--- src/rtl/pat_match_pkg.sv ---
// Shared constants and types for the programmable pattern detector.
// Optional match counter: define PAT_MATCH_CNT_EN.
package pat_match_pkg;

    localparam int DEF_DATA_W  = 8;
    localparam int DEF_MAX_LEN = 8;
    localparam int DEF_CNT_W   = 16;
    localparam int DEF_LEN_W   = $clog2(DEF_MAX_LEN) + 1;

    localparam logic TOGGLE_RST = 1'b1;

    typedef enum logic [1:0] {
        ST_FLUSHED,
        ST_FILLING,
        ST_ARMED
    } match_state_e;

    function automatic match_state_e state_of(
        input int unsigned fill,
        input int unsigned len
    );
        if (fill == 0)
            return ST_FLUSHED;
        else if (fill < len)
            return ST_FILLING;
        else
            return ST_ARMED;
    endfunction

endpackage

--- src/rtl/pat_window_cmp.sv ---
// Compares the newest len window symbols against the programmed pattern.
// Oldest window symbol lines up with pat[0].
module pat_window_cmp #(
    parameter int DATA_W  = 8,
    parameter int MAX_LEN = 8
) (
    input  logic [MAX_LEN-1:0][DATA_W-1:0] window,
    input  logic [MAX_LEN-1:0][DATA_W-1:0] pat,
    input  logic [$clog2(MAX_LEN):0]       len,
    output logic                           eq
);

    localparam int AW = $clog2(MAX_LEN);
    localparam int LW = AW + 1;

    logic [LW-1:0] idx;

    always_comb begin
        eq  = 1'b1;
        idx = '0;
        for (int i = 0; i < MAX_LEN; i++) begin
            idx = len - LW'(1) - LW'(i);
            if (LW'(i) < len && window[idx[AW-1:0]] != pat[i])
                eq = 1'b0;
        end
    end

endmodule

--- src/rtl/pat_match_fsm.sv ---
// Streaming detector for a runtime-programmable pattern.
// Match_cnt exists only when PAT_MATCH_CNT_EN is defined.
module pat_match_fsm
    import pat_match_pkg::*;
#(
    parameter int DATA_W  = DEF_DATA_W,
    parameter int MAX_LEN = DEF_MAX_LEN,
    parameter int CNT_W   = DEF_CNT_W
) (
    input  logic                       Clk,
    input  logic                       Rst_n,
    input  logic                       Data_valid,
    input  logic [DATA_W-1:0]          Data,
    input  logic                       Pat_we,
    input  logic [$clog2(MAX_LEN)-1:0] Pat_addr,
    input  logic [DATA_W-1:0]          Pat_char,
    input  logic                       Len_we,
    input  logic [$clog2(MAX_LEN):0]   Len_in,
    input  logic                       Overlap_en,
    input  logic                       Clr,
    output logic                       Match_pulse,
    output logic                       Match_toggle,
    output logic [CNT_W-1:0]           Match_cnt
);

    localparam int AW = $clog2(MAX_LEN);
    localparam int LW = AW + 1;

    logic [MAX_LEN-1:0][DATA_W-1:0] pat;
    logic [MAX_LEN-1:0][DATA_W-1:0] hist;
    logic [MAX_LEN-1:0][DATA_W-1:0] window;
    logic [LW-1:0]                  len;
    logic [LW-1:0]                  fill;
    logic [LW-1:0]                  fill_nxt;
    logic                           cfg_wr;
    logic                           accept;
    logic                           win_eq;
    logic                           hit;

    // window[0] is the incoming symbol, the rest is the old history
    assign window   = {hist[MAX_LEN-2:0], Data};
    assign fill_nxt = (fill == LW'(MAX_LEN)) ? fill : fill + LW'(1);
    assign cfg_wr   = Pat_we | Len_we;
    assign accept   = Data_valid & ~Clr & ~cfg_wr;
    assign hit      = accept & (len != '0) & (fill_nxt >= len) & win_eq;

    pat_window_cmp #(
        .DATA_W  (DATA_W),
        .MAX_LEN (MAX_LEN)
    ) u_cmp (
        .window (window),
        .pat    (pat),
        .len    (len),
        .eq     (win_eq)
    );

    always_ff @(posedge Clk or negedge Rst_n) begin
        if (!Rst_n) begin
            pat          <= '0;
            hist         <= '0;
            len          <= '0;
            fill         <= '0;
            Match_pulse  <= 1'b0;
            Match_toggle <= TOGGLE_RST;
        end else begin
            Match_pulse <= hit;
            if (hit)
                Match_toggle <= ~Match_toggle;
            if (Clr) begin
                fill <= '0;
            end else if (cfg_wr) begin
                if (Pat_we && {1'b0, Pat_addr} < LW'(MAX_LEN))
                    pat[Pat_addr] <= Pat_char;
                if (Len_we)
                    len <= (Len_in > LW'(MAX_LEN)) ? LW'(MAX_LEN) : Len_in;
                fill <= '0;
            end else if (Data_valid) begin
                hist <= window;
                fill <= (hit && !Overlap_en) ? '0 : fill_nxt;
            end
        end
    end

`ifdef PAT_MATCH_CNT_EN
    logic [CNT_W-1:0] cnt_q;

    always_ff @(posedge Clk or negedge Rst_n) begin
        if (!Rst_n)
            cnt_q <= '0;
        else if (Clr)
            cnt_q <= '0;
        else if (hit && cnt_q != '1)
            cnt_q <= cnt_q + CNT_W'(1);
    end

    assign Match_cnt = cnt_q;
`else
    assign Match_cnt = '0;
`endif

endmodule

--- config.mk ---
export PLATFORM = asap7
export DESIGN_NAME = pat_match_fsm
export DESIGN_NICKNAME = d
export VERILOG_FILES = /design/src/rtl/pat_match_pkg.sv /design/src/rtl/pat_window_cmp.sv /design/src/rtl/pat_match_fsm.sv
export SDC_FILE = /design/constraint.sdc
export NUM_CORES = 1
export LEC_CHECK = 0
export BUFFER_PORTS_ARGS = -buffer_cell BUFx2_ASAP7_75t_R
export CAP_MARGIN = 20
export CORE_MARGIN = 2
export CORE_UTILIZATION = 28
export CORNER = TC
export DETAILED_ROUTE_END_ITERATION = 10
export HOLD_SLACK_MARGIN = 2.0
export PLACE_DENSITY = 0.45
export SKIP_LAST_GASP = 1
export SLEW_MARGIN = 20
export SYNTH_ARGS = -nofsm -noshare
export SYNTH_HDL_FRONTEND = slang
export SYNTH_SLANG_ARGS = --single-unit
--- constraint.sdc ---
# times in ps, capacitances in fF
create_clock -name Clk -period 500 [get_ports Clk]
set_input_delay 100 -clock Clk [delete_from_list [all_inputs] [get_ports Clk]]
set_output_delay 100 -clock Clk [all_outputs]
set_load 0.5 [all_outputs]
---- Yosys cells after proc, flatten, opt, wreduce, memory -nomap -nowiden ----
Index checks and enable logic that the tools add are counted.
word-level totals
  bits in read-only memories .............. 0
  bits in latches ......................... 0
  word-level logic and storage cells ...... 115
  register bits ........................... 130
  memories kept ........................... 0
  bits in writable memories ............... 0
cells by class
  reduce and logical (&&, ||, !) cells .... 16
  multipliers ............................. 0
  muxes and demuxes ....................... 33
  magnitude comparators ................... 20
  shift operators ......................... 0
  bitwise operators ....................... 9
  equal/unequal tests ..................... 9
  add/sub/neg operators ................... 9
  divide/modulo/power cells ............... 0
operators with widths
  cell                 count
  $bmux 8 s3           8
  $mux 8               9
  $bwmux 64            1
  $ne 8x8->1           8
  $lt 3x4->1 const B   9
  $demux 8 s3          1
  $mux 4               6
  $lt 3x4->1 const A   4
  $sub 3x3->3 const B  4
  $logic_and 1x1->1    10
  $reduce_and 3->1     3
  $lt 1x4->1 const A   2
  $lt 2x4->1 const A   2
  $mux 1               8
  $sub 3x1->3 const B  2
  $sub 3x2->3 const B  2
  $and 1x1->1          5
  $add 4x1->4 const B  1
  $eq 4x4->1 const B   1
  $ge 4x4->1           1
  $gt 4x4->1 const B   1
  $reduce_bool 4->1    1
  $ge 3x1->1 const B   1
  $not 1->1            3
  other kinds (3)      3

---- Depth between registers and ports, before layout ----
Gate-level depths: netlist of the first run.
  word-level depth ........................ 19
  depth in mapped cells ................... 13
  gate-level depth less buffers ........... 11

---- Hierarchy ----
From an unflattened synthesis of the first run, not the netlist that was laid out.
unflattened totals
  cells, all modules ...................... 1,161
  area total of the unflattened synthesis .. 148.424 um^2
modules (own cells, without submodules)
  module          area an instance (um^2)  cells each  times used
  pat_match_fsm   88.194                   624         1
  pat_window_cmp  60.230                   537         1

---- Worst setup path after synthesis of the first run ----
OpenSTA, ideal clock, no wires.
  kind .................................... register -> register
  from .................................... register len[1]
  to ...................................... register fill[0]
  path buffers ............................ 2
  cell stages (with the launch flop) ...... 13
  path slack .............................. 55.3 ps
  data required time ...................... 472.2 ps
  period minus slack after synthesis ...... 444.7 ps
  arrival ................................. 416.9 ps
  setup time .............................. 27.8 ps
  cell sequence ........................... DFFASRHQNx1 BUFx12f BUFx3 OA211x2 OR3x1 OA211x2 OA211x2 AND5x1 OA211x2 AND5x2 AO31x2 OR3x1 OAI21x1
on the way
  word-level cells in the longest chain between the ends .. 19
  elaborated cells between the ends (all ways) .. 66
ends and longest elaborated chain
  item                                                        RTL line                                    RTL
  start: declaration                                          pat_match_fsm.sv:32                         logic [LW-1:0] len;
  start signal: assignment                                    pat_match_fsm.sv:75                         len <= (Len_in > LW'(MAX_LEN)) ? LW'(MAX_LEN) : Len_in;
  $sub 3x1->3                                                 pat_window_cmp.sv:22                        idx = len - LW'(1) - LW'(i);
  $sub 3x1->3 or $bmux 8 s3 (tied branches)                   pat_window_cmp.sv:22, pat_window_cmp.sv:23
  $bmux 8 s3 or $mux 8 (tied branches)                        pat_window_cmp.sv:23                        if (LW'(i) < len && window[idx[AW-1:0]] != pat[i])
  $mux 8 (not written as such) or $ne 8x8->1 (tied branches)  pat_window_cmp.sv:23
  $ne 8x8->1 or $logic_and 1x1->1 (tied branches)             pat_window_cmp.sv:23
  $logic_and 1x1->1 or $mux 1 (tied branches)                 pat_window_cmp.sv:23
  $mux 1 (7 in series)                                        pat_window_cmp.sv:23
  $and 1x1->1 (*)                                             pat_match_fsm.sv:45                         assign hit = accept & (len != '0) & (fill_nxt >= len) & win_eq;
  $logic_and 1x1->1 (*)                                       pat_match_fsm.sv:79                         fill <= (hit && !Overlap_en) ? '0 : fill_nxt;
  $mux 4 (*)                                                  pat_match_fsm.sv:79
  $mux 4 (*)                                                  pat_match_fsm.sv:77                         end else if (Data_valid) begin
  $mux 4 (*)                                                  pat_match_fsm.sv:71                         end else if (cfg_wr) begin
  $mux 4 (*)                                                  pat_match_fsm.sv:69                         if (Clr) begin
  end signal: assignment                                      pat_match_fsm.sv:79
  end: declaration                                            pat_match_fsm.sv:33                         logic [LW-1:0] fill;
Mark *: on every way between the ends. The rest lies on a longest branch, timed or not. The select of a mux whose other input is x is not followed.
A chain may end at the register's enable or synchronous reset.

---- Worst setup path in the final report of the first run ----
Ends and elaborated chain as after synthesis.

==> flow_summary.ini, run 1 <==
[route]
num_vias = 11200
wl_um = 4460
drt_iter0_drc = 231
vias_per_cell = 7.74
m4WireLength_um = 268
wl_m2_um = 1780
drc = 0
first_pass_iters = 4
wl_m3_um = 2330
detail-route-antenna-nets = 0
routedWlPerCell_um = 3.09

[timing]
hold_viol_final = 0
fin_setup_tns_ps = 0
fin_crit_ps = 489
finalSetupViolations = 0
fin_skew_ps = 18.0
grt_setup_unrepaired = no
min_period_over_period_pct = 97.7
final_max_slew_viol_count = 0
fmax_ghz = 2.05
slew_headroom_pct = 28.9
worstMarginPinSlew_ps = 228

[setup_path]
critPathCaptureType = flop
path_max_fanout = 36
crit_family = compound AO/OA/AOI/OAI gates
critPathSlowestCell = DFFASRHQNx1
slowest_delay_ps = 75
crit_required_ps = 566
start_kind = flop
crit_top_cell = OA211x2
worstPathBufferInverterCount = 2
path_cells = BUFx10 -> BUFx3 -> OA211x2 -> OR3x1 -> OA211x2 -> OA211x2 -> AND5x1 -> OA211x2 -> AND5x2 -> AO31x2 -> OR3x1 -> OAI21x1
critPathArrivalTime_ps = 555
crit_type = reg -> reg

[cts]
clock_path_buffers = 2
numCtsBuffers = 17
hold_buffers = 0
clock-sinks = 130
cts_htree_levels = 4
insertion_delay_ps = 95
root_buffer = BUFx8
cts_tree = done
path_clk_slew_ps = 14

[final_layout]
final_cell_mix = OA21x2 (151), DFFASRHQNx1 (130), TIEHIx1 (130)
nets = 1292
utilization_pct = 32.0
area_growth_pct = 12.2
drive_gt1_share_pct = 38.3
final_common_cell = OA21x2
diodes = 0

[pwr]
switchingPower_w = 0.000547
clkPwrFrac_pct = 28.0
ir_worst_vdd_v = 0.00290
power_density_nw_per_um2 = 9120
comb_power_share_pct = 44.1
seqPwrFrac_pct = 27.9
total_power_w = 0.00152
sw_frac_of_total_pct = 36.1
p_int_w = 0.000970
leakage_nw = 117

[global_routing]
grt-ovfl-total = 0
grt_first_pass_wirelength_um = 6280
grt_max_degree = 72
grt.total_usage_pct = 7.23
grt_pass1_vias = 9433

[synth]
synthCells = 1124
syn_avg_cell_area_um2 = 0.132
ys_seq_elements = 130
async_flop_share_pct = 100
synth.largest_area_cell = DFFASRHQNx1
synth_area_um2 = 148
yosysTopAreaCellShare_pct = 33.2
ys_seq_area_share_pct = 33.2
yosys_warnings = 1
synth_area_leaders = DFFASRHQNx1 (33%), OA21x2 (10%), NAND2x1 (7.0%), AO21x1 (5.5%), OR3x1 (4.8%)
synth_flop_cell = DFFASRHQNx1
synthDistinctLibCells = 43

[run_status]
status = finished clean

[placement]
port_buffers = 31
hpwl_um = 3380
globalplace.congestion = 0.595

[min_path]
hold_path.class = in -> async

[die]
fp.dieW_um = 27.0
ios = 48
fp-row-count = 84
start_util_pct = 28.5
die_h_um = 27.0
coreArea_um2 = 521
dieArea_um2 = 730

[job]
cap_violations = 0
-- path summary, 6_finish.rpt --
kind | startpoint | to | slack (ps) | depth (start not counted)
setup / recovery | len[1] | fill[0] | 11 | 12
hold / removal | Rst_n | hist[49] | 27 | 1
setup reg to reg | len[1] | fill[0] | 11 | 12
hold reg to reg | pat[13] | pat[13] | 74 | 2
max in group asynchronous | Rst_n | pat[26] | 330 | 2
min in group Clk | Len_in[3] | len[3] | 36 | 2
-- per-layer routing --
metal	global-route usage, %	share of wire [%]
M3	15.3	52
M7	0	0
M4	2.07	6.0
M5	1.56	1.9
M6	0	0
M2	16.0	40
-- cells by family (layout without fill, tap and decap cells) --
group	after synthesis	after routing	share of synthesized area [%]
flops	130	130	33.2
other cells	2	146	0.0590
xor+xnor	83	83	8.99
buf+inv	169	176	7.47
simple gates	359	359	22.1
compound gates	381	381	28.1
-- cells in the mapped netlist (all sizes together), types with 3 or more instances --
library cell,number
AOI211,9
INV,75
XNOR2,40
OA211,59
AOI21,8
NAND2,118
XOR2,43
DFFASRHQN,130
AND4,11
NAND3,6
OR2,24
AND2,55
AO32,8
AO31,6
OR4,9
OA21,151
AO21,93
AO221,19
OAI21,12
OR3,81
NOR2,34
AOI22,3
AND5,4
AO22,10
BUF,94
AND3,14
-- power groups by stage --
| stage | clock network (W) | logic [W] | registers, W |
|---|---|---|---|
| after CTS | 0.000430 | 0.000663 | 0.000425 |
| after detailed placement | 0 | 0.000661 | 0.000430 |
| final | 0.000425 | 0.000669 | 0.000423 |
| after floorplan | 0 | 0.000573 | 0.000410 |
| after global routing | 0.000442 | 0.000695 | 0.000428 |
| after global placement | 0 | 0.000663 | 0.000431 |
-- area by class of cell --
| cell class | count | area [µm²] |
|---|---|---|
| fill | 2493 | 354 |
| multi-input combinational | 823 | 88.0 |
| sequential | 130 | 49.3 |
| timing repair buffer | 69 | 6.59 |
| tie | 146 | 6.39 |
| clock buffer | 18 | 5.48 |
| tap | 168 | 4.90 |
| inverter | 75 | 3.38 |
| clock inverter | 14 | 2.29 |
-- per-stage QoR --
stage	instances	setup WS, ps	instance area [µm²]	hold WS [ps]
after global routing	1443	0.597	166	29.1
after detailed placement	1408	13.0	158	72.1
after floorplan	1268	55.3	155	69.0
after global placement	1408	9.69	158	73.9
after CTS	1440	11.8	166	34.6
final	1443	11.3	166	27.0
-- state kept, by name, summed over array words and instances, names as in the netlist --
register      cells
len               4
pat              64
fill              4
hist             56
Match_toggle      1
Match_pulse       1
-- what timing repair did --
action	4_1_cts	5_1_grt
resized for setup	0	6
setup endpoints to repair	0	5
setup buffers	0	2
No activity file was read; power rests on OpenSTA's default activity.
==> run 2: changes to the inputs <==
- ABC_AREA: not set -> 1
- TNS_END_PERCENT: not set -> 1
==> run 2 against run 1 <==
  * Power increased by 19%
  * Register-to-register slack improved by 7 ps
  * Wire length increased by 11%
  * Sequential power increased by 11%
  * Cell area increased by 20%
  * Non-clock buffer count increased by 15
==> flow_summary.ini, run 2 <==
[run_status]
status = finished clean

[global_routing]
gr-usage-m3_pct = 13.4
grt_util_m2_pct = 17.0
grt-ovfl-total = 0
use_m4_pct = 1.74
grt_first_pass_wirelength_um = 7290
grt_max_degree = 71
grt_pass1_vias = 11700
grt.total_usage_pct = 6.94
gr-max-usage-layer = M2

[pwr]
switchingPower_w = 0.000824
clkPwrFrac_pct = 24.0
power_density_nw_per_um2 = 9010
ir_worst_vdd_v = 0.00315
seqPwrFrac_pct = 26.0
p_int_w = 0.000978
comb_power_share_pct = 50.1
sw_frac_of_total_pct = 45.7
leakage_nw = 134

[timing]
fin_skew_ps = 6.99
fin_setup_tns_ps = 0
setup_slack_ps = 18.7
hold_slack_ps = 36.1
finalSetupViolations = 0
fmax_ghz = 2.08
slew_headroom_pct = 14.7
hold_viol_final = 0
grt_setup_unrepaired = no
worstMarginPinSlew_ps = 273
min_period_over_period_pct = 96.3
fin_crit_ps = 481
final_max_slew_viol_count = 0

[final_layout]
largest_register_ffs = 64
utilization_pct = 30.9
final_common_cell = NOR2x1
diodes = 0
area_growth_pct = 9.52
nets = 1664
fin_cells = 1883
reg_top3 = pat: 64 flops, hist: 56 flops
final_cell_mix = NOR2x1 (301), OAI21x1 (241), AOI21x1 (182)
largest-register = pat
drive_gt1_share_pct = 12.6
nFillCells = 3146

[route]
wl_um = 4980
detail-route-antenna-nets = 0
routedWlPerCell_um = 2.64
drt_iter0_drc = 176
drc = 0
vias_per_cell = 7.05
first_pass_iters = 4
num_vias = 13300

[placement]
port_buffers = 31
post-place-ws_ps = 24.8
dp.cells = 1851
hpwl_um = 3830
globalplace.congestion = 0.573

[setup_path]
critPathArrivalTime_ps = 542
crit_required_ps = 561
worst-r2r-cell-count = 14
crit_top_cell = NOR2x1
critPathCaptureType = flop
path_cells = BUFx6f -> BUFx6f -> AND2x2 -> OAI21x1 -> AOI21x1 -> NOR2x1 -> XNOR2x2 -> NAND2x1 -> NOR2x1 -> AOI21x1 -> NOR2x1 -> NAND2x1 -> NOR3x1 -> OAI21x1
regToRegStartpoint = len[0]
critPathSlowestCell = DFFASRHQNx1
slowest_delay_ps = 64
path_max_fanout = 62
r2r_slack_ps = 19
r2r-end = fill[0]
start_kind = flop
crit_type = reg -> reg

[synth]
synth.most_common_cell = NOR2x1
synth_area_um2 = 183
synth-simple-area-share_pct = 27.4
synth_comb_area_leader = compound AO/OA/AOI/OAI gates
yosys_warnings = 1
synth_flop_cell = DFFASRHQNx1
async_flop_share_pct = 100
synth_xor_area_share_pct = 3.11
syn_avg_cell_area_um2 = 0.122
synthCells = 1501
synthDistinctLibCells = 32
synth_fa_ha_area_share_pct = 0
ys_seq_elements = 130
synth_top_cells_by_count = NOR2x1 (301), OAI21x1 (241), AOI21x1 (182)
synth_compound_area_share_pct = 34.2
ys_seq_area_share_pct = 27.0
yosysTopAreaCellShare_pct = 27.0
synth.largest_area_cell = DFFASRHQNx1
synth_area_leaders = DFFASRHQNx1 (27%), OAI21x1 (15%), NOR2x1 (14%), AOI21x1 (12%), NAND2x1 (7.8%)

[cts]
numCtsBuffers = 17
root_buffer = BUFx8
path_clk_slew_ps = 13
clock-sinks = 130
insertion_delay_ps = 85
hold_buffers = 0
cts_tree = done
cts_setup_buffers = 0
ctsResizeCount = 0
cts_htree_levels = 4
clock_path_buffers = 2

[min_path]
hp-start = Len_in[1]
hold_end = len[1]
whs_path_depth = 2
hold_path.class = in -> reg

[die]
start_util_pct = 28.2
dieArea_um2 = 873
fp-row-count = 94
coreArea_um2 = 647
fp.dieW_um = 29.5
ios = 48
die_h_um = 29.5

[job]
cap_violations = 0
run 2: cell families (layout without fill, tap and decap cells):
family	Yosys count	in the layout
AND/OR/NAND/NOR	560	560
XOR/XNOR	35	35
buffers and inverters	205	207
flip-flops	130	130
AO/OA/AOI/OAI	569	569
other	2	146
run 2: cell type report:
| class | count | area, µm² | share of cell area [%] |
|---|---|---|---|
| Sequential cell | 130 | 49.3 | 24.6 |
| Multi-Input combinational cell | 1164 | 118 | 59.0 |
| Tap cell | 236 | 6.88 | 3.44 |
| Clock inverter | 9 | 0.860 | 0.430 |
| Timing Repair Buffer | 84 | 8.27 | 4.13 |
| Clock buffer | 23 | 6.21 | 3.10 |
| Inverter | 91 | 4.05 | 2.03 |
| Tie cell | 146 | 6.39 | 3.19 |
run 2: worst max path at each step:
| stage | startpoint | to | slack, ps | cells after the start |
|---|---|---|---|---|
| 6_report | len[0] | fill[0] | 19 | 14 |
| 5_1_grt | len[0] | fill[0] | 2 | 14 |
| 4_1_cts | len[0] | fill[0] | 27 | 16 |
| 3_5_place_dp | len[0] | fill[0] | 25 | 16 |
| 3_3_place_gp | len[0] | fill[0] | 23 | 16 |
| 2_1_floorplan | len[1] | fill[0] | 100 | 14 |
run 2: layer usage:
| metal | part of all wire [%] | wire [µm] |
|---|---|---|
| M6 | 0 | 0 |
| M4 | 5.5 | 272 |
| M2 | 44 | 2210 |
| M3 | 48 | 2380 |
| M7 | 0 | 0 |
| M5 | 2.3 | 114 |
run 2: worst max-delay path, delay by kind of cell (launching register included):
family,cells,cell delay (ps)
simple gates,7,181
compound gates,4,72
buf+inv,2,65
flops,1,64
xor+xnor,1,38
run 2: power groups by stage:
| stage | sequential (W) | combinational (W) | clock, W |
|---|---|---|---|
| 2_1_floorplan | 0.000449 | 0.000813 | 0 |
| 3_3_place_gp | 0.000475 | 0.000902 | 0 |
| 3_5_place_dp | 0.000473 | 0.000905 | 0 |
| 4_1_cts | 0.000469 | 0.000907 | 0.000438 |
| 5_1_grt | 0.000475 | 0.000949 | 0.000451 |
| 6_report | 0.000468 | 0.000902 | 0.000432 |
run 2: per-stage QoR:
stage,instance area [µm²],power (W)
final,200,0.00180
after global routing,200,0.00188
after CTS,200,0.00181
after detailed placement,193,0.00138
after global placement,193,0.00138
after floorplan,189,0.00126
==> run 3: changes to the inputs <==
- clock period: 500 -> 620 ps (I/O delays scaled with it)
==> run 3 against run 2 <==
  * Clock skew grew 0.95 ps
  * Power shrank 20%
  * Worst hold slack gained 23 ps
  * Sequential power shrank 19%
  * Register-to-register slack gained 56 ps
  * Critical endpoint is now Match_toggle
==> flow_summary.ini, run 3 (synthesized netlist as in run 2, its figures left out) <==
[final_layout]
reg_top3 = pat: 64 flops, hist: 56 flops
finalInstanceArea_um2 = 198
nFillCells = 3171
diodes = 0
largest-register = pat
area_growth_pct = 8.52
largest_register_ffs = 64
final_common_cell = NOR2x1
final_cell_mix = NOR2x1 (301), OAI21x1 (241), AOI21x1 (182)
nets = 1646
drive_gt1_share_pct = 11.6

[job]
cap_violations = 0

[global_routing]
grt-ovfl-total = 0
grt_first_pass_wirelength_um = 7230
grt_pass1_vias = 11900
grt_max_degree = 86
grt.total_usage_pct = 6.87

[timing]
finalSetupViolations = 0
slew_headroom_pct = 36.5
min_period_over_period_pct = 88.0
fin_crit_ps = 546
setup_slack_ps = 74.2
grt_setup_unrepaired = no
hold_viol_final = 0
worstMarginPinSlew_ps = 203
final_max_slew_viol_count = 0
fmax_ghz = 1.83
fin_skew_ps = 7.94
fin_setup_tns_ps = 0

[die]
ios = 48
die_h_um = 29.5
coreArea_um2 = 647
start_util_pct = 28.2
fp-row-count = 94
fp.dieW_um = 29.5
dieArea_um2 = 873

[cts]
cts_htree_levels = 4
cts_setup_buffers = 0
path_clk_slew_ps = 14
root_buffer = BUFx8
clock_path_buffers = 2
hold_buffers = 0
numCtsBuffers = 17
ctsResizeCount = 0
clock-sinks = 130
cts_tree = done
insertion_delay_ps = 85

[route]
num_vias = 13300
drt_iter0_drc = 189
first_pass_iters = 4
drc = 0
wl_um = 4900
vias_per_cell = 7.12
detail-route-antenna-nets = 0
routedWlPerCell_um = 2.63

[placement]
placed_area_um2 = 191
post-place-ws_ps = 91.2
port_buffers = 31
globalplace.congestion = 0.579
hpwl_um = 3710

[setup_path]
slowest_delay_ps = 84
crit_required_ps = 683
critPathSlowestCell = DFFASRHQNx1
crit_type = reg -> reg
path_max_fanout = 43
worstPathBufferInverterCount = 2
path_cells = BUFx10 -> XNOR2x1 -> BUFx6f -> OAI21x1 -> AO21x1 -> NAND2x1 -> XOR2x2 -> NOR2x1 -> NAND3x1 -> NOR2x1 -> NAND2x1 -> NOR2x2 -> XOR2x2
crit_family = simple AND/OR/NAND/NOR gates
critPathArrivalTime_ps = 609
critPathCaptureType = flop
start_kind = flop

[run_status]
status = finished clean

[min_path]
hold_path.class = in -> reg

[pwr]
power_density_nw_per_um2 = 7310
ir_worst_vdd_v = 0.00208
leakage_nw = 131
[run 3: cell count changes in the layout (fill, tap and decap cells not counted), moves of 2 or more]
cell and delta:
BUFx3 -7, BUFx6f -14, BUFx10 +3, INVx3 +2, BUFx2 -2, INVx6 +2
[run 3: metrics by stage]
step           instances  hold slack (ps)  total power (W)  utilization, %
2_1_floorplan       1645             63.5          0.00102               -
3_3_place_gp        1833             69.1          0.00110            29.5
3_5_place_dp        1833             68.9          0.00110            29.5
4_1_cts             1865             50.3          0.00146            30.6
5_1_grt             1865             54.9          0.00151            30.6
6_report            1865             59.0          0.00145            30.6
[run 3: area by class of cell]
| class | count | area (µm²) | share of cell area, % |
|---|---|---|---|
| Clock buffer | 20 | 5.89 | 2.97 |
| Inverter | 91 | 4.05 | 2.04 |
| Multi-Input combinational cell | 1164 | 118 | 59.6 |
| Timing Repair Buffer | 66 | 6.23 | 3.14 |
| Sequential cell | 130 | 49.3 | 24.9 |
| Tap cell | 236 | 6.88 | 3.47 |
| Tie cell | 146 | 6.39 | 3.22 |
| Clock inverter | 12 | 1.40 | 0.706 |
[run 3: path summary, 6_finish.rpt]
kind | slack [ps] | from | cells after the start | end
worst max-delay path | 74 | len[1] | 13 | Match_toggle
worst min register to register | 68 | hist[17] | 1 | hist[17]
worst max register to register | 74 | len[1] | 13 | Match_toggle
min in group asynchronous | 67 | Rst_n | 1 | hist[22]
worst min-delay path | 59 | Len_in[2] | 2 | len[2]
max in group asynchronous | 409 | Rst_n | 2 | pat[1]
[run 3: layer usage]
layer / GRT usage (%) / wire, µm
M2: 16.7 / 2130
M3: 13.4 / 2370
M4: 1.71 / 280
M5: 1.72 / 123
M6: 0 / 0
M7: 0 / 0
[run 3: power breakdown]
| group | internal [W] | total, W | switching, W |
|---|---|---|---|
| combinational | 0.000278 | 0.000723 | 0.000445 |
| sequential | 0.000289 | 0.000378 | 0.0000888 |
| clock | 0.000212 | 0.000349 | 0.000137 |
